### src/rtl/sdram_arb_pkg.sv
// rtl/sdram_arb_pkg.sv - shared types and helpers for the SDRAM channel arbiter
package sdram_arb_pkg;

    typedef enum logic [1:0] {
        RESYNC = 2'd0,
        IDLE   = 2'd1,
        BUSY   = 2'd2
    } arb_state_t;

    function automatic int idx_bits(input int n);
        return (n > 1) ? $clog2(n) : 1;
    endfunction

endpackage

### src/rtl/sdram_arbiter_if.sv
// rtl/sdram_arbiter_if.sv - client-side and memory-side toggle req/ack bundle of the arbiter
interface sdram_arbiter_if #(
    parameter int NUM_CLIENTS = 4,
    parameter int ADDR_BITS   = 24,
    parameter int DATA_BITS   = 16
);
    logic [NUM_CLIENTS-1:0]                cl_req;
    logic [NUM_CLIENTS-1:0]                cl_ack;
    logic [NUM_CLIENTS-1:0]                cl_we;
    logic [NUM_CLIENTS-1:0][ADDR_BITS-1:0] cl_address;
    logic [NUM_CLIENTS-1:0][DATA_BITS-1:0] cl_data_write;
    logic [NUM_CLIENTS-1:0][DATA_BITS-1:0] cl_data_read;
    logic                                  mem_req;
    logic                                  mem_ack;
    logic                                  mem_we;
    logic [ADDR_BITS-1:0]                  mem_address;
    logic [DATA_BITS-1:0]                  mem_data_write;
    logic [DATA_BITS-1:0]                  mem_data_read;

    // master: the clients plus the downstream controller; slave: the arbiter
    modport master (
        output cl_req, cl_we, cl_address, cl_data_write, mem_ack, mem_data_read,
        input  cl_ack, cl_data_read, mem_req, mem_we, mem_address, mem_data_write
    );

    modport slave (
        input  cl_req, cl_we, cl_address, cl_data_write, mem_ack, mem_data_read,
        output cl_ack, cl_data_read, mem_req, mem_we, mem_address, mem_data_write
    );
endinterface

### src/rtl/sdram_arb_rr.sv
// rtl/sdram_arb_rr.sv - round-robin picker; SDRAM_ARBITER_PRIORITY_EN gives client 0 fixed top priority
module sdram_arb_rr
    import sdram_arb_pkg::*;
#(
    parameter  int NUM_CLIENTS = 4,
    localparam int IW          = idx_bits(NUM_CLIENTS)
) (
    input  logic [NUM_CLIENTS-1:0] pending,
    input  logic [IW-1:0]          last,
    output logic                   valid,
    output logic [IW-1:0]          winner
);

    logic [NUM_CLIENTS-1:0] cand;
    logic [IW-1:0]          idx;

    always_comb begin
        cand   = pending;
`ifdef SDRAM_ARBITER_PRIORITY_EN
        cand[0] = 1'b0;
`endif
        valid  = 1'b0;
        winner = '0;
        idx    = '0;
        // Scan last+1 .. last+N so the most recently served client is checked last
        for (int k = 1; k <= NUM_CLIENTS; k++) begin
            idx = IW'((int'(last) + k) % NUM_CLIENTS);
            if (!valid && cand[idx]) begin
                valid  = 1'b1;
                winner = idx;
            end
        end
`ifdef SDRAM_ARBITER_PRIORITY_EN
        if (pending[0]) begin
            valid  = 1'b1;
            winner = '0;
        end
`endif
    end

endmodule

### src/rtl/sdram_arbiter.sv
// rtl/sdram_arbiter.sv - shares one sdram toggle req/ack channel among NUM_CLIENTS; option SDRAM_ARBITER_PRIORITY_EN
module sdram_arbiter
    import sdram_arb_pkg::*;
#(
    parameter  int NUM_CLIENTS = 4,
    parameter  int ADDR_BITS   = 24,
    parameter  int DATA_BITS   = 16,
    localparam int IW          = idx_bits(NUM_CLIENTS)
) (
    input  logic            clk,
    input  logic            reset,
    sdram_arbiter_if.slave  bus
);

    localparam logic [1:0] ST_RESYNC = RESYNC;
    localparam logic [1:0] ST_IDLE   = IDLE;
    localparam logic [1:0] ST_BUSY   = BUSY;

    logic [1:0]                            state;
    logic [IW-1:0]                         last;
    logic [IW-1:0]                         grant;
    logic [NUM_CLIENTS-1:0]                cl_ack_q;
    logic [NUM_CLIENTS-1:0][DATA_BITS-1:0] cl_data_read_q;
    logic                                  mem_req_q;
    logic                                  mem_we_q;
    logic [ADDR_BITS-1:0]                  mem_address_q;
    logic [DATA_BITS-1:0]                  mem_data_write_q;

    logic [NUM_CLIENTS-1:0] pending;
    logic                   pick_valid;
    logic [IW-1:0]          pick_winner;

    assign pending = bus.cl_req ^ cl_ack_q;

    sdram_arb_rr #(
        .NUM_CLIENTS (NUM_CLIENTS)
    ) u_rr (
        .pending (pending),
        .last    (last),
        .valid   (pick_valid),
        .winner  (pick_winner)
    );

    always_ff @(posedge clk or posedge reset) begin
        if (reset) begin
            state            <= ST_RESYNC;
            last             <= IW'(NUM_CLIENTS - 1);
            grant            <= '0;
            cl_ack_q         <= '0;
            cl_data_read_q   <= '0;
            mem_req_q        <= 1'b0;
            mem_we_q         <= 1'b0;
            mem_address_q    <= '0;
            mem_data_write_q <= '0;
        end else begin
            case (state)
                // Downstream may still hold an ack from before reset; adopt it as the idle level
                ST_RESYNC: begin
                    mem_req_q <= bus.mem_ack;
                    state     <= ST_IDLE;
                end
                ST_IDLE: begin
                    if (pick_valid) begin
                        grant            <= pick_winner;
                        mem_we_q         <= bus.cl_we[pick_winner];
                        mem_address_q    <= bus.cl_address[pick_winner];
                        mem_data_write_q <= bus.cl_data_write[pick_winner];
                        mem_req_q        <= ~mem_req_q;
                        state            <= ST_BUSY;
                    end
                end
                ST_BUSY: begin
                    if (bus.mem_ack == mem_req_q) begin
                        if (!mem_we_q) begin
                            cl_data_read_q[grant] <= bus.mem_data_read;
                        end
                        cl_ack_q[grant] <= ~cl_ack_q[grant];
`ifdef SDRAM_ARBITER_PRIORITY_EN
                        if (grant != '0) begin
                            last <= grant;
                        end
`else
                        last <= grant;
`endif
                        state <= ST_IDLE;
                    end
                end
                default: state <= ST_RESYNC;
            endcase
        end
    end

    assign bus.cl_ack         = cl_ack_q;
    assign bus.cl_data_read   = cl_data_read_q;
    assign bus.mem_req        = mem_req_q;
    assign bus.mem_we         = mem_we_q;
    assign bus.mem_address    = mem_address_q;
    assign bus.mem_data_write = mem_data_write_q;

endmodule

### src/flat_wrapper.sv
// flat-port wrapper written by rule: the top's interface ports become plain ports
module sdram_arbiter_flat import sdram_arb_pkg::*;
#(
    parameter  int NUM_CLIENTS = 4,
    parameter  int ADDR_BITS   = 24,
    parameter  int DATA_BITS   = 16,
    localparam int IW          = idx_bits(NUM_CLIENTS)
)
  (clk, reset, bus_cl_req, bus_cl_we, bus_cl_address, bus_cl_data_write, bus_mem_ack, bus_mem_data_read, bus_cl_ack, bus_cl_data_read, bus_mem_req, bus_mem_we, bus_mem_address, bus_mem_data_write);
  sdram_arbiter_if #(.NUM_CLIENTS(NUM_CLIENTS), .ADDR_BITS(ADDR_BITS), .DATA_BITS(DATA_BITS)) bus_i ();
  input  logic clk;
  input  logic reset;
  input wire logic [$bits(bus_i.cl_req)-1:0] bus_cl_req;
  input wire logic [$bits(bus_i.cl_we)-1:0] bus_cl_we;
  input wire logic [$bits(bus_i.cl_address)-1:0] bus_cl_address;
  input wire logic [$bits(bus_i.cl_data_write)-1:0] bus_cl_data_write;
  input wire logic [$bits(bus_i.mem_ack)-1:0] bus_mem_ack;
  input wire logic [$bits(bus_i.mem_data_read)-1:0] bus_mem_data_read;
  output wire logic [$bits(bus_i.cl_ack)-1:0] bus_cl_ack;
  output wire logic [$bits(bus_i.cl_data_read)-1:0] bus_cl_data_read;
  output wire logic [$bits(bus_i.mem_req)-1:0] bus_mem_req;
  output wire logic [$bits(bus_i.mem_we)-1:0] bus_mem_we;
  output wire logic [$bits(bus_i.mem_address)-1:0] bus_mem_address;
  output wire logic [$bits(bus_i.mem_data_write)-1:0] bus_mem_data_write;
  assign bus_i.cl_req = bus_cl_req;
  assign bus_i.cl_we = bus_cl_we;
  assign bus_i.cl_address = bus_cl_address;
  assign bus_i.cl_data_write = bus_cl_data_write;
  assign bus_i.mem_ack = bus_mem_ack;
  assign bus_i.mem_data_read = bus_mem_data_read;
  assign bus_cl_ack = bus_i.cl_ack;
  assign bus_cl_data_read = bus_i.cl_data_read;
  assign bus_mem_req = bus_i.mem_req;
  assign bus_mem_we = bus_i.mem_we;
  assign bus_mem_address = bus_i.mem_address;
  assign bus_mem_data_write = bus_i.mem_data_write;
  sdram_arbiter #(.NUM_CLIENTS(NUM_CLIENTS), .ADDR_BITS(ADDR_BITS), .DATA_BITS(DATA_BITS)) u_core (.clk(clk), .reset(reset), .bus(bus_i));
endmodule
### config.mk
export PLATFORM = asap7
export DESIGN_NAME = sdram_arbiter_flat
export DESIGN_NICKNAME = d
export VERILOG_FILES = /design/src/rtl/sdram_arb_pkg.sv /design/src/rtl/sdram_arbiter_if.sv /design/src/rtl/sdram_arb_rr.sv /design/src/rtl/sdram_arbiter.sv /design/src/flat_wrapper.sv
export SDC_FILE = /design/constraint.sdc
export NUM_CORES = 1
export LEC_CHECK = 0
export BUFFER_PORTS_ARGS = -buffer_cell BUFx2_ASAP7_75t_R
export CAP_MARGIN = 20
export CELL_PAD_IN_SITES_DETAIL_PLACEMENT = 1
export CELL_PAD_IN_SITES_GLOBAL_PLACEMENT = 2
export CORE_MARGIN = 1
export CORE_UTILIZATION = 25
export CORNER = TC
export CTS_BUF_LIST = BUFx16f_ASAP7_75t_R
export CTS_CLUSTER_DIAMETER = 20
export CTS_CLUSTER_SIZE = 28
export DETAILED_ROUTE_END_ITERATION = 8
export GPL_ROUTABILITY_DRIVEN = 0
export GPL_TIMING_DRIVEN = 0
export MAX_ROUTING_LAYER = M5
export PLACE_DENSITY = 0.71
export REMOVE_ABC_BUFFERS = 1
export SYNTH_ARGS = -nofsm -noshare
export SYNTH_HDL_FRONTEND = slang
export SYNTH_SLANG_ARGS = --single-unit
### constraint.sdc
# times in ps, capacitances in fF
create_clock -name clk -period 1357 [get_ports clk]
set_input_delay 67.85 -clock clk [delete_from_list [all_inputs] [get_ports clk]]
set_output_delay 67.85 -clock clk [all_outputs]
set_load 10 [all_outputs]
### asap7_excerpts/config.mk
# Excerpt of asap7/config.mk
# The design's config.mk overrides what is set with ?=.
export DONT_USE_CELLS          = *x1p*_ASAP7* *xp*_ASAP7*
export DONT_USE_CELLS          += SDF* ICG*
export PLACE_DENSITY ?= 0.60
export MIN_ROUTING_LAYER       ?= M2
export MIN_CLK_ROUTING_LAYER   ?= M4
export MAX_ROUTING_LAYER       ?= M7
### asap7_excerpts/tech.lef
# Excerpt of asap7/lef/asap7_tech_1x_201209.lef
LAYER M1
  TYPE ROUTING ;
  DIRECTION VERTICAL ;
  PITCH 0.036 ;
  WIDTH 0.018 ;
END M1
LAYER M2
  TYPE ROUTING ;
  DIRECTION HORIZONTAL ;
  WIDTH 0.018 ;
  PITCH 0.045 0.036 ;
END M2
LAYER M3
  TYPE ROUTING ;
  DIRECTION VERTICAL ;
  PITCH 0.036 ;
  WIDTH 0.018 ;
END M3
LAYER M4
  TYPE ROUTING ;
  DIRECTION HORIZONTAL ;
  PITCH 0.048 ;
  WIDTH 0.024 ;
END M4
LAYER M5
  TYPE ROUTING ;
  DIRECTION VERTICAL ;
  PITCH 0.048 ;
  WIDTH 0.024 ;
END M5
LAYER M6
  TYPE ROUTING ;
  DIRECTION HORIZONTAL ;
  PITCH 0.064 ;
  WIDTH 0.032 ;
END M6
LAYER M7
  TYPE ROUTING ;
  DIRECTION VERTICAL ;
  PITCH 0.064 ;
  WIDTH 0.032 ;
  TYPE ROUTING ;
  DIRECTION VERTICAL ;
END M7
# Excerpt of asap7/lef/asap7sc7p5t_28_R_1x_220121a.lef
SITE asap7sc7p5t
  CLASS CORE ;
  SIZE 0.054 BY 0.270 ;
END asap7sc7p5t
### asap7_excerpts/setRC.tcl
# Excerpt of asap7/setRC.tcl
# Resistance in kohm and capacitance in fF, per um of wire. Final timing uses extracted values instead.
set_layer_rc -layer M2 -resistance 4.62311E-02 -capacitance 1.84542E-01
set_layer_rc -layer M3 -resistance 3.63251E-02 -capacitance 1.53955E-01
set_layer_rc -layer M4 -resistance 2.03083E-02 -capacitance 1.89434E-01
set_layer_rc -layer M5 -resistance 1.93005E-02 -capacitance 1.71593E-01
set_layer_rc -layer M6 -resistance 1.18619E-02 -capacitance 1.76146E-01
set_layer_rc -layer M7 -resistance 1.25311E-02 -capacitance 1.47030E-01
set_wire_rc -signal -resistance 3.23151E-02 -capacitance 1.73323E-01
set_wire_rc -clock -resistance 5.13971E-02 -capacitance 1.44549E-01
### asap7_excerpts/cells.lib
/* An excerpt, not the whole library; the values are those that the flow read. Cells: for some kinds
   of gate, the type with the most instances after synthesis (run 1). Some cells of the worst setup
   path after synthesis (run 1) are included. Some of that path's arcs have their delay table, in
   full. Of an arc's conditions, only those that set its delay on the path are kept. Units and
   nominal conditions, the same in each file, are given once. Other cells, attributes and tables are
   omitted. */
/* asap7/lib/NLDM/asap7sc7p5t_AO_RVT_TT_nldm_211120.lib.gz */
library (asap7sc7p5t_AO_RVT_TT_nldm_211120) {
  delay_model : table_lookup;
  capacitive_load_unit (1,ff);
  leakage_power_unit : "1pW";
  time_unit : "1ps";
  voltage_unit : "1V";
  nom_temperature : 25;
  nom_voltage : 0.7;
  operating_conditions (PVT_0P7V_25C) {
    process : 1;
    temperature : 25;
    voltage : 0.7;
  }
  lu_table_template (delay_template_7x7_x1) {
    variable_1 : input_net_transition;
    variable_2 : total_output_net_capacitance;
  }
  cell (AOI221x1_ASAP7_75t_R) {
    area : 0.20412;
    pin (Y) {
      direction : output;
      function : "(!A1 * !B1 * !C) + (!A1 * !B2 * !C) + (!A2 * !B1 * !C) + (!A2 * !B2 * !C)";
      max_capacitance : 46.08;
      timing () {
        related_pin : "B1";
        timing_sense : negative_unate;
        timing_type : combinational;
        when : "(A1 * !A2 * B2 * !C)";
        cell_fall (delay_template_7x7_x1) {
          index_1 ("5, 10, 20, 40, 80, 160, 320");
          index_2 ("0.72, 1.44, 2.88, 5.76, 11.52, 23.04, 46.08");
          values ( \
            "13.1275, 17.3218, 25.727, 42.1558, 74.9437, 140.22, 270.9", \
            "14.5512, 18.8702, 27.2103, 43.7194, 76.4268, 141.76, 272.439", \
            "17.6958, 22.0018, 30.4407, 46.8272, 79.661, 144.981, 275.546", \
            "23.0594, 28.3183, 37.066, 53.6244, 86.164, 151.424, 282.007", \
            "30.3744, 37.4575, 48.7752, 67.1471, 99.7421, 164.977, 294.995", \
            "40.8676, 49.9612, 64.8715, 89.2193, 127.311, 192.316, 322.652", \
            "55.4482, 67.1806, 86.7258, 119.047, 169.266, 246.614, 377.117" \
          );
        }
      }
    }
    pin (A1) {
      direction : input;
      capacitance : 0.882277;
    }
    pin (A2) {
      direction : input;
      capacitance : 0.835462;
    }
    pin (B1) {
      direction : input;
      capacitance : 0.88196;
    }
    pin (B2) {
      direction : input;
      capacitance : 0.841105;
    }
    pin (C) {
      direction : input;
      capacitance : 0.869254;
    }
  }
}
/* asap7/lib/NLDM/asap7sc7p5t_INVBUF_RVT_TT_nldm_220122.lib.gz */
library (asap7sc7p5t_INVBUF_RVT_TT_nldm_211120) {
  lu_table_template (delay_template_7x7_x1) {
    variable_1 : input_net_transition;
    variable_2 : total_output_net_capacitance;
  }
  cell (BUFx6f_ASAP7_75t_R) {
    area : 0.1458;
    pin (Y) {
      direction : output;
      function : "A";
      max_capacitance : 184.32;
      timing () {
        related_pin : "A";
        timing_sense : positive_unate;
        timing_type : combinational;
        cell_rise (delay_template_7x7_x1) {
          index_1 ("5, 10, 20, 40, 80, 160, 320");
          index_2 ("2.88, 5.76, 11.52, 23.04, 46.08, 92.16, 184.32");
          values ( \
            "14.6889, 17.1104, 21.3629, 29.3102, 44.8283, 75.684, 137.297", \
            "16.4199, 18.8364, 23.095, 31.0416, 46.5694, 77.4367, 139.047", \
            "19.7255, 22.1322, 26.3731, 34.3126, 49.7557, 80.5637, 142.182", \
            "24.7103, 27.1907, 31.4782, 39.4574, 54.9336, 85.8037, 147.427", \
            "31.5073, 34.1041, 38.4662, 46.4557, 61.9693, 92.7839, 154.335", \
            "40.4254, 43.3018, 47.886, 55.9021, 71.342, 102.21, 164.215", \
            "51.7087, 55.0676, 60.1395, 68.4044, 83.7605, 114.497, 176.085" \
          );
        }
      }
    }
    pin (A) {
      direction : input;
      capacitance : 1.20287;
    }
  }
  cell (INVx1_ASAP7_75t_R) {
    area : 0.04374;
    leakage_power () {
      value : 51.1588;
    }
    pin (Y) {
      direction : output;
      function : "!A";
      max_capacitance : 46.08;
    }
    pin (A) {
      direction : input;
      capacitance : 0.619928;
    }
  }
}
/* asap7/lib/NLDM/asap7sc7p5t_OA_RVT_TT_nldm_211120.lib.gz */
library (asap7sc7p5t_OA_RVT_TT_nldm_211120) {
  lu_table_template (delay_template_7x7_x1) {
    variable_1 : input_net_transition;
    variable_2 : total_output_net_capacitance;
  }
  cell (OA21x2_ASAP7_75t_R) {
    area : 0.10206;
    leakage_power () {
      value : 177.822;
    }
    pin (Y) {
      direction : output;
      function : "(A1 * B) + (A2 * B)";
      max_capacitance : 92.16;
    }
    pin (A1) {
      direction : input;
      capacitance : 0.554684;
    }
    pin (A2) {
      direction : input;
      capacitance : 0.584891;
    }
    pin (B) {
      direction : input;
      capacitance : 0.572654;
    }
  }
  cell (OAI21x1_ASAP7_75t_R) {
    area : 0.11664;
    pin (Y) {
      direction : output;
      function : "(!A1 * !A2) + (!B)";
      max_capacitance : 46.08;
      timing () {
        related_pin : "A1";
        timing_sense : negative_unate;
        timing_type : combinational;
        cell_rise (delay_template_7x7_x1) {
          index_1 ("5, 10, 20, 40, 80, 160, 320");
          index_2 ("0.72, 1.44, 2.88, 5.76, 11.52, 23.04, 46.08");
          values ( \
            "10.3316, 13.1814, 18.8372, 30.0249, 52.3277, 96.8692, 185.869", \
            "11.8486, 14.727, 20.4185, 31.5702, 53.9106, 98.4307, 187.404", \
            "14.9952, 18.023, 23.7343, 34.8714, 57.1136, 101.681, 190.586", \
            "19.4931, 23.4895, 30.292, 41.7025, 63.7443, 108.134, 197.146", \
            "25.6414, 30.8957, 39.9554, 54.438, 77.4349, 121.961, 210.727", \
            "34.0132, 41.0289, 53.0984, 72.1754, 102.44, 149.52, 238.686", \
            "46.4748, 55.475, 71.1027, 96.6761, 136.315, 198.535, 293.891" \
          );
        }
      }
    }
    pin (A1) {
      direction : input;
      capacitance : 1.1124;
    }
    pin (A2) {
      direction : input;
      capacitance : 0.952497;
    }
    pin (B) {
      direction : input;
      capacitance : 1.25069;
    }
  }
}
/* asap7/lib/NLDM/asap7sc7p5t_SEQ_RVT_TT_nldm_220123.lib */
library (asap7sc7p5t_SEQ_RVT_TT_nldm_220123) {
  cell (DFFASRHQNx1_ASAP7_75t_R) {
    area : 0.37908;
    leakage_power () {
      value : 288.555;
    }
    pin (QN) {
      direction : output;
      function : "IQN";
      max_capacitance : 46.08;
    }
    pin (CLK) {
      direction : input;
      capacitance : 0.462899;
    }
    pin (D) {
      direction : input;
      capacitance : 0.561679;
    }
    pin (RESETN) {
      direction : input;
      capacitance : 0.73979;
    }
    pin (SETN) {
      direction : input;
      capacitance : 1.07945;
    }
    ff (IQN,IQNN) {
      clear : "!SETN";
      clocked_on : "CLK";
      next_state : "!D";
      preset : "!RESETN";
    }
  }
}
The excerpt's cells in the synthesized netlist (run 1):

Cells by type
* INVx1: count 117, area of all instances 5.118 um2
* DFFASRHQNx1: count 116, area of all instances 43.973 um2
* OA21x2: count 94, area of all instances 9.594 um2
* BUFx6f: count 10, area of all instances 1.458 um2
* AOI221x1: count 2, area of all instances 0.408 um2
* OAI21x1: count 1, area of all instances 0.117 um2
* types not in the excerpt (28): count 362, area of all instances 37.048 um2
* all cells: count 702, area of all instances 97.715 um2

Cell delays on the worst setup path before layout (run 1):

OpenSTA, ideal clock, no wires.

* kind: register to register
* launch clock arrival: 0.0 ps

Arcs
* DFFASRHQNx1: arc CLK->QN, edges rise->rise, slew at the input 0.0 ps, fanout 4, load 4.59 fF, arc delay 71.7 ps, arrival at the output 71.7 ps
* XNOR2x1: arc A->Y, edges rise->rise, slew at the input 53.6 ps, fanout 4, load 3.24 fF, arc delay 37.7 ps, arrival at the output 109.4 ps
* AOI221x1: arc B1->Y, edges rise->fall, slew at the input 42.9 ps, fanout 2, load 1.65 fF, arc delay 30.3 ps, arrival at the output 139.7 ps
* OAI21x1: arc A1->Y, edges fall->rise, slew at the input 37.0 ps, fanout 10, load 9.33 fF, arc delay 54.4 ps, arrival at the output 194.1 ps
* BUFx6f: arc A->Y, edges rise->rise, slew at the input 88.1 ps, fanout 10, load 9.85 fF, arc delay 38.2 ps, arrival at the output 232.2 ps
* AND2x4: arc B->Y, edges rise->rise, slew at the input 20.9 ps, fanout 1, load 0.58 fF, arc delay 20.7 ps, arrival at the output 253.0 ps
* OA21x2: arc A2->Y, edges rise->rise, slew at the input 6.9 ps, fanout 1, load 0.47 fF, arc delay 18.6 ps, arrival at the output 271.6 ps
* AO221x2: arc C->Y, edges rise->rise, slew at the input 8.3 ps, fanout 1, load 0.56 fF, arc delay 19.7 ps, arrival at the output 291.2 ps

* data arrival time: 291.2 ps
* data required time: 1334.6 ps
* path slack: 1043.3 ps

==> metrics.md, run 1 <==
| Metric | Value |
|---|---|
| CP Class | flip-flop to flip-flop |
| Synthesized area | 97.7 um2 |
| Synth unique cells | 34 |
| Worst-path clk slew | 11 ps |
| H-tree depth | 4 |
| Total gr overflow | 0 |
| Least-Margin Pin Slew | 215 ps |
| CTS resizes | 0 |
| Sum Neg Setup Slack | 0 ps |
| Setup violators final | 0 |
| CTS Buffer Depth | 2 |
| Antenna cells | 0 |
| VDD IR max | 1.42 mV |
| Reg2reg setup slack | 954 ps |
| Nets | 1,297 |
| Starting Density | 25.5% |
| Critical Path Sink Type | flip-flop |
| CP arrival | 454 ps |
| Tcrit/Tclk final | 29.7% |
| Final wirelength | 2850 um |
| Root buf cell | BUFx16f |
| Run status | completed |
| Vias in the first global route | 7,743 |
| RSZ-0062 raised after global routing | false |
| CTS tree | built |
| Number of port buffers | 296 |
| I/O Pins | 297 |
| M2 wire length | 1140 um |
| Power Dens Cells | 6780 nW/um2 |
| Fillers | 2,312 |
| CTS Sinks | 116 |
| M3 wire length | 1190 um |
| Seq cells post-synth | 116 |
| CTS buffer count | 17 |
| Largest stage delay, worst path | 77 ps |
| Cell Count, Final, Fillers Out | 1,267 |
| Leakage power total | 0.109 uW |
| GRT Total Usage | 9.58% |
| Post-synthesis sequential area ratio | 45.0% |
| Hold Path Class | input pin to asynchronous set/reset pin |
| Clock Latency Late Sink | 60 ps |
| Hold buffer count at cts | 0 |
| Routed vias | 7,683 |
| HPWL after detailed placement | 2140 um |
| R2r startpoint | u_core.bus.cl_ack[3] |
| Worst Skew | 6.31 ps |
| Final ANT Viol Nets | 0 |
| Post-layout util | 35.2% |
| Share of cells above drive strength 1 | 53.3% |
| Crit path capture | u_core.bus.mem_address[6] |
| Max Cap Viol | 0 |
| Pre-CTS setup slack | 914 ps |
| Cell count after synthesis | 702 |
| Mean post-synth cell area | 0.139 um2 |
| Drt wl/cell | 2.25 um |
| WL M4 | 368 um |
| Max_slew headroom | 32.8% |
| Post-layout minimum cycle time | 403 ps |
| Worst r2r dst | u_core.bus.mem_address[6] |
| First-pass GRT wire length | 4350 um |
| Worst Path Max Fanout | 35 |
| Largest net degree at the start of global routing | 84 |
| Critical path launch point type | flip-flop |
| R2r worst-path depth | 8 |
| Core area | 383 um2 |
| Hold Vio Cnt, Final | 0 |
| Die area | 474 um2 |
| Synth-to-layout area growth | 37.9% |
| Critical Path Start | u_core.bus.cl_ack[3] |
| Fin worst setup slack | 954 ps |
| Number of DRC markers in iteration 0 | 108 |
| Peak Freq | 2480 MHz |
| Req. time, crit path | 1408 ps |
| Setup Fix Bufs, Post-CTS | 0 |
| Die Y | 21.8 um |
| Design Power | 913 uW |
| Row count | 72 |
| Critical path cell sequence | XNOR2x1 -> AOI221x1 -> OA21x2 -> BUFx16f -> BUFx16f -> AND2x2 -> OA21x2 -> AO221x2 |
| 1st-pass router iterations | 4 |
| Fin. max-slew vios | 0 |
| Avg Vias per Cell | 6.06 |
| Placed Cells | 1,229 |
| Die width | 21.8 um |
| Ys Warns | 1 |
| CP max-delay cell | DFFASRHQNx1 |
| # DRC | 0 |
-- synth_stat cells --
library cell	count	area [um2]
INVx1	117	5.12
DFFASRHQNx1	116	44.0
OA21x2	94	9.59
AO21x1	76	6.65
NAND2x1	71	6.21
AND2x2	70	6.12
AND2x4	24	3.50
AO221x2	24	3.85
BUFx2	17	1.24
OR2x2	16	1.40
OA211x2	15	1.75
BUFx6f	10	1.46
BUFx3	9	0.787
AND3x1	5	0.437
XNOR2x2	5	0.802
OR3x1	4	0.350
XNOR2x1	3	0.525
XOR2x2	3	0.481
AND3x2	2	0.204
AO211x2	2	0.467
AO221x1	2	0.292
AOI221x1	2	0.408
BUFx12f	2	0.525
NOR2x1	2	0.175
XOR2x1	2	0.350
AO22x1	1	0.131
AO32x1	1	0.117
AOI21x1	1	0.117
BUFx4f	1	0.117
NAND3x1	1	0.160
OAI21x1	1	0.117
OAI22x1	1	0.146
OR4x1	1	0.102
TIEHIx1	1	0.0437
-- layout by cell type, fill, tap and decap left out, types with 2 or more instances in the layout --
cell and n:
AO211x2 2, AND2x4 24, AND3x2 2, OA211x2 15
BUFx2 296, INVx3 3, XOR2x1 2, NAND2x1 71
XNOR2x2 5, INVx1 119, XNOR2x1 3, AO221x1 2
OA21x2 94, INVx2 7, TIEHIx1 116, AO221x2 24
XOR2x2 3, INVx4 2, AND3x1 5, OR3x1 4
OR2x2 16, BUFx10 8, AO21x1 76, BUFx6f 5
AND2x2 70, DFFASRHQNx1 116, NOR2x1 2, AOI221x1 2
BUFx16f 19, BUFx24 2
-- layer usage --
metal / up-vias / GRT usage (%) / share of wire, %
M1: 2963 / - / -
M2: 4131 / 15.9 / 40
M3: 454 / 12.8 / 42
M4: 135 / 4.93 / 13
M5: 0 / 2.95 / 5.1
M6: 0 / - / 0
M7: - / - / 0
-- report_power, final --
part | switching [uW] | internal, uW | leakage [uW]
registers | 28.6 | 172 | 0.0220
logic | 331 | 242 | 0.0777
clock network | 50.7 | 88.3 | 0.00959
-- area by class of cell --
cell class | count | area (um2) | area share [%]
inverter | 117 | 5.16 | 3.83
tie | 116 | 5.07 | 3.77
tap | 144 | 4.20 | 3.12
timing repair buffer | 313 | 25.5 | 18.9
clock inverter | 15 | 0.948 | 0.703
multi-input combinational | 429 | 44.5 | 33.0
sequential | 116 | 44.0 | 32.6
clock buffer | 17 | 5.45 | 4.05
-- worst max-delay path: cells and delay by family, from the launching register on --
kind,cells,cell delay [ps]
AOI/OAI and AO/OA,4,145
DFF,1,77
buffers and inverters,2,72
xor gates and xnor gates,1,40
and+or+nand+nor,1,30
-- worst min-delay path by stage --
stage | end | cells after the start | slack, ps | from
CTS | u_core.bus.mem_address[0] | 2 | 24 | reset
floorplan | u_core.bus.cl_data_read[0] | 2 | 69 | u_core.bus.cl_data_read[0]
detailed placement | u_core.bus.cl_data_read[36] | 2 | 71 | u_core.bus.cl_data_read[36]
finish | u_core.bus.mem_address[0] | 2 | 22 | reset
global route | u_core.bus.mem_address[0] | 2 | 23 | reset
global placement | u_core.bus.cl_data_read[10] | 2 | 70 | u_core.bus.cl_data_read[10]
-- cell families (layout without fill, tap and decap cells) --
group	after synthesis	after routing	share of synthesized area (%)
buffers and inverters	156	462	9.46
and+or+nand+nor	196	196	19.1
AOI/OAI and AO/OA	220	220	24.2
xor gates and xnor gates	13	13	2.21
other	1	116	0.0448
DFF	116	116	45.0
-- state kept, by name, indices dropped and copies added, names as in the netlist --
register and flops:
u_core.bus.mem_req 1, u_core.bus.mem_data_write 16, u_core.bus.cl_ack 4, u_core.grant 2
u_core.bus.mem_address 24, u_core.bus.cl_data_read 64, u_core.last 2, u_core.state 2
u_core.bus.mem_we 1
-- per-stage QoR --
stage / cell area [um2] / hold slack (ps)
floorplan: 98.6 / 69.0
global placement: 124 / 70.2
detailed placement: 127 / 70.7
CTS: 133 / 24.1
global route: 135 / 23.3
finish: 135 / 21.7
(Power assumes the default switching activity.)
==> inputs of run 2 (changes only) <==
- ABC_AREA: not set -> 1
- clock period: 1357 -> 410 ps (I/O delays scaled with it)
==> run 2 against run 1 <==
Compared with the run above: utilization up 2.8 points; critical path depth up 8; critical endpoint is now u_core.bus.mem_data_write[12]; sequential power rose to 2.8 times the previous value; sequential share of layout area down 8.1 points; highest routed layer unchanged.
==> metrics.md, run 2 <==
| Metric | Value |
|---|---|
| Ys Warns | 1 (unchanged) |
| Total gr overflow | 0 (unchanged) |
| Hold Vio Cnt, Final | 0 (unchanged) |
| Critical path launch point type | flip-flop |
| Post-synthesis sequential area ratio | 36.6% (-8.4 points) |
| Synth area leaders | DFFASRHQNx1 (37%), AOI21x1 (12%), INVx1 (9.3%) |
| Cell count after synthesis | 1,018 (+45%) |
| CP Class | flip-flop to flip-flop |
| Vias in the first global route | 10.8k (+40%) |
| Top Usage Layer GRT | M2 |
| Nets | 1,826 (+41%) |
| Routed vias | 10.9k (+42%) |
| M4 usage | 4.71% (-0.22 points) |
| CTS Sinks | 116 (unchanged) |
| Run status | completed |
| CTS Buffer Depth | 2 (unchanged) |
| CP arrival | 437 ps (-17 ps) |
| Die area | 572 um2 (+21%) |
| Most common cell after layout, fill and taps aside | BUFx2 |
| Number of DRC markers in iteration 0 | 99 (-8.3%) |
| HPWL after detailed placement | 2870 um (+34%) |
| Req. time, crit path | 450 ps (-959 ps) |
| 1st-pass router iterations | 4 (unchanged) |
| First-pass GRT wire length | 5960 um (+37%) |
| Leakage power total | 0.140 uW (+28%) |
| Synth-to-layout area growth | 49.3% |
| Die Y | 23.9 um (+9.8%) |
| RSZ-0062 raised after global routing | false |
| Cell with the most instances after synthesis | INVx1 |
| Power Dens Cells | 22,600 nW/um2 (+230%) |
| Hold Path Class | input pin to flip-flop |
| Global Route M2 Usage | 18.5% (+2.6 points) |
| Starting Density | 25.4% (-0.098 points) |
| Root buf cell | BUFx16f |
| Placed Cells | 1,552 (+26%) |
| I/O Pins | 297 (unchanged) |
| CTS tree | built |
| Seq cells post-synth | 116 (unchanged) |
| Asr flop ratio synth | 100% (unchanged) |
| H-tree depth | 4 (unchanged) |
| Cell Count, Final, Fillers Out | 1,812 (+43%) |
| Max Cap Viol | 0 (unchanged) |
| Share of cells above drive strength 1 | 38.4% (-15 points) |
| VDD IR max | 7.13 mV (+400%) |
| CTS buffer count | 17 (unchanged) |
| Die width | 23.9 um (+9.8%) |
| Setup violators final | 0 (unchanged) |
| Peak Freq | 2510 MHz (+1.3%) |
| Max_slew headroom | 42.2% (+9.4 points) |
| Worst Skew | 6.00 ps (-0.315 ps) |
| M3 usage | 16.3% (+3.5 points) |
| GRT Total Usage | 11.0% (+1.4 points) |
| Critical Path Sink Type | flip-flop |
| Final wirelength | 3970 um (+39%) |
| Main synth FF type | DFFASRHQNx1 |
| Least-Margin Pin Slew | 185 ps (-29.9 ps) |
| Pre-CTS setup slack | -223 ps (-1137 ps) |
| Fin. max-slew vios | 0 (unchanged) |
| Worst Path Max Fanout | 8 (-77%) |
| Commonest cells post-synth | INVx1 (256), AOI21x1 (120), DFFASRHQNx1 (116), AND3x1 (85), NOR2x1 (84) |
| Most frequent cells in the layout | BUFx2 (465), INVx1 (257), AOI21x1 (120) |
| Fillers | 3,072 (+33%) |
| Core area | 472 um2 (+23%) |
| Fin worst setup slack | 12.1 ps (-942 ps) |
| Post-layout minimum cycle time | 398 ps (-5.27 ps) |
| Drt wl/cell | 2.19 um (-2.5%) |
| Number of port buffers | 296 (unchanged) |
| Mean post-synth cell area | 0.118 um2 (-15%) |
| Clock Latency Late Sink | 61 ps (about the same) |
| Final ANT Viol Nets | 0 (unchanged) |
| Avg Vias per Cell | 6.01 (-0.95%) |
| Worst-path clk slew | 12 ps (about the same) |
| Synth top area share | 36.6% (-8.4 points) |
| Synth unique cells | 25 (-26%) |
| Row count | 80 (+11%) |
| Antenna cells | 0 (unchanged) |
| Synthesized area | 120 um2 (+23%) |
| Tcrit/Tclk final | 97.0% (+67 points) |
| Largest net degree at the start of global routing | 49 (-42%) |
| # DRC | 0 (unchanged) |
| Number of flip-flops in the largest register | 64 (unchanged) |
| Largest area contributor in the netlist | DFFASRHQNx1 |
-- run 2: cell families (layout without fill, tap and decap cells) --
kind of cell,after synthesis,after routing,share of synthesized area (%)
AND/OR/NAND/NOR,293,294,23.5
AO/OA/AOI/OAI,275,275,24.9
other,1,116,0.0364
XOR/XNOR,10,10,1.34
flip-flops,116,116,36.6
buffers and inverters,323,841,13.6
-- run 2: cell type report --
type | count | area [um2] | share of cell area (%)
Multi-Input combinational cell | 579 | 60.7 | 33.9
Sequential cell | 116 | 44.0 | 24.5
Clock inverter | 15 | 0.948 | 0.529
Inverter | 259 | 11.5 | 6.43
Clock buffer | 17 | 5.45 | 3.04
Tap cell | 160 | 4.67 | 2.60
Timing Repair Buffer | 550 | 46.8 | 26.1
Tie cell | 116 | 5.07 | 2.83
-- run 2: through the flow --
| stage | power [uW] | hold WS [ps] | setup TNS, ps | util (%) | cell area (um2) |
|---|---|---|---|---|---|
| after floorplan | 2400 | 39.5 | -16122 | - | 120 |
| after global placement | 2680 | 62.0 | -36186 | 31.0 | 146 |
| after detailed placement | 3230 | 47.8 | -8265 | 32.4 | 153 |
| after CTS | 3970 | 0.304 | 0 | 37.3 | 176 |
| after global routing | 4220 | 0.597 | 0 | 37.9 | 179 |
| final | 4050 | 0.420 | 0 | 37.9 | 179 |
-- run 2: timing repair --
| item | 4_1_cts | 5_1_grt |
|---|---|---|
| setup buffers | 35 | 18 |
| hold endpoints to repair | 141 | 1 |
| pin swaps | 16 | 24 |
| setup endpoints to repair | 78 | 56 |
| cloned | 4 | 3 |
| resized for setup | 16 | 16 |
| hold buffers | 171 | 1 |
-- run 2: final timing paths --
kind | end | from | cells after the start | slack, ps
worst max-delay path | u_core.bus.mem_data_write[12] | u_core.last[0] | 16 | 12
worst min register to register | u_core.bus.cl_data_read[57] | u_core.bus.cl_data_read[57] | 2 | 69
worst max register to register | u_core.bus.mem_data_write[12] | u_core.last[0] | 16 | 12
min in group asynchronous | u_core.bus.cl_data_read[49] | reset | 4 | 12
worst min-delay path | u_core.bus.mem_data_write[2] | bus_cl_data_write[2] | 5 | 0.4
max in group asynchronous | u_core.bus.mem_address[18] | reset | 6 | 262
-- run 2: per-layer routing --
layer / wire length, um / share of wire, %
M2: 1580 / 40
M6: 0 / 0
M7: 0 / 0
M5: 128 / 3.2
M4: 457 / 12
M3: 1800 / 45
-- run 2: critical path, cell delays in order, from the launching register on --
cell         delay, ps
DFFASRHQNx1         62
BUFx3               26
INVx5               13
BUFx6f              20
BUFx6f              18
NOR2x1              13
OAI21x1             15
NAND2x1             19
OAI21x1             15
NAND2x2             22
BUFx16f             24
NAND2x2             17
BUFx16f             27
BUFx8               31
NOR2x1              15
OAI21x1             13
NAND3x1             16
-- run 2: power by group --
part | internal [uW] | switching, uW | leakage [uW]
combinational | 1140 | 1870 | 0.111
clock | 292 | 174 | 0.00959
sequential | 513 | 58.6 | 0.0189
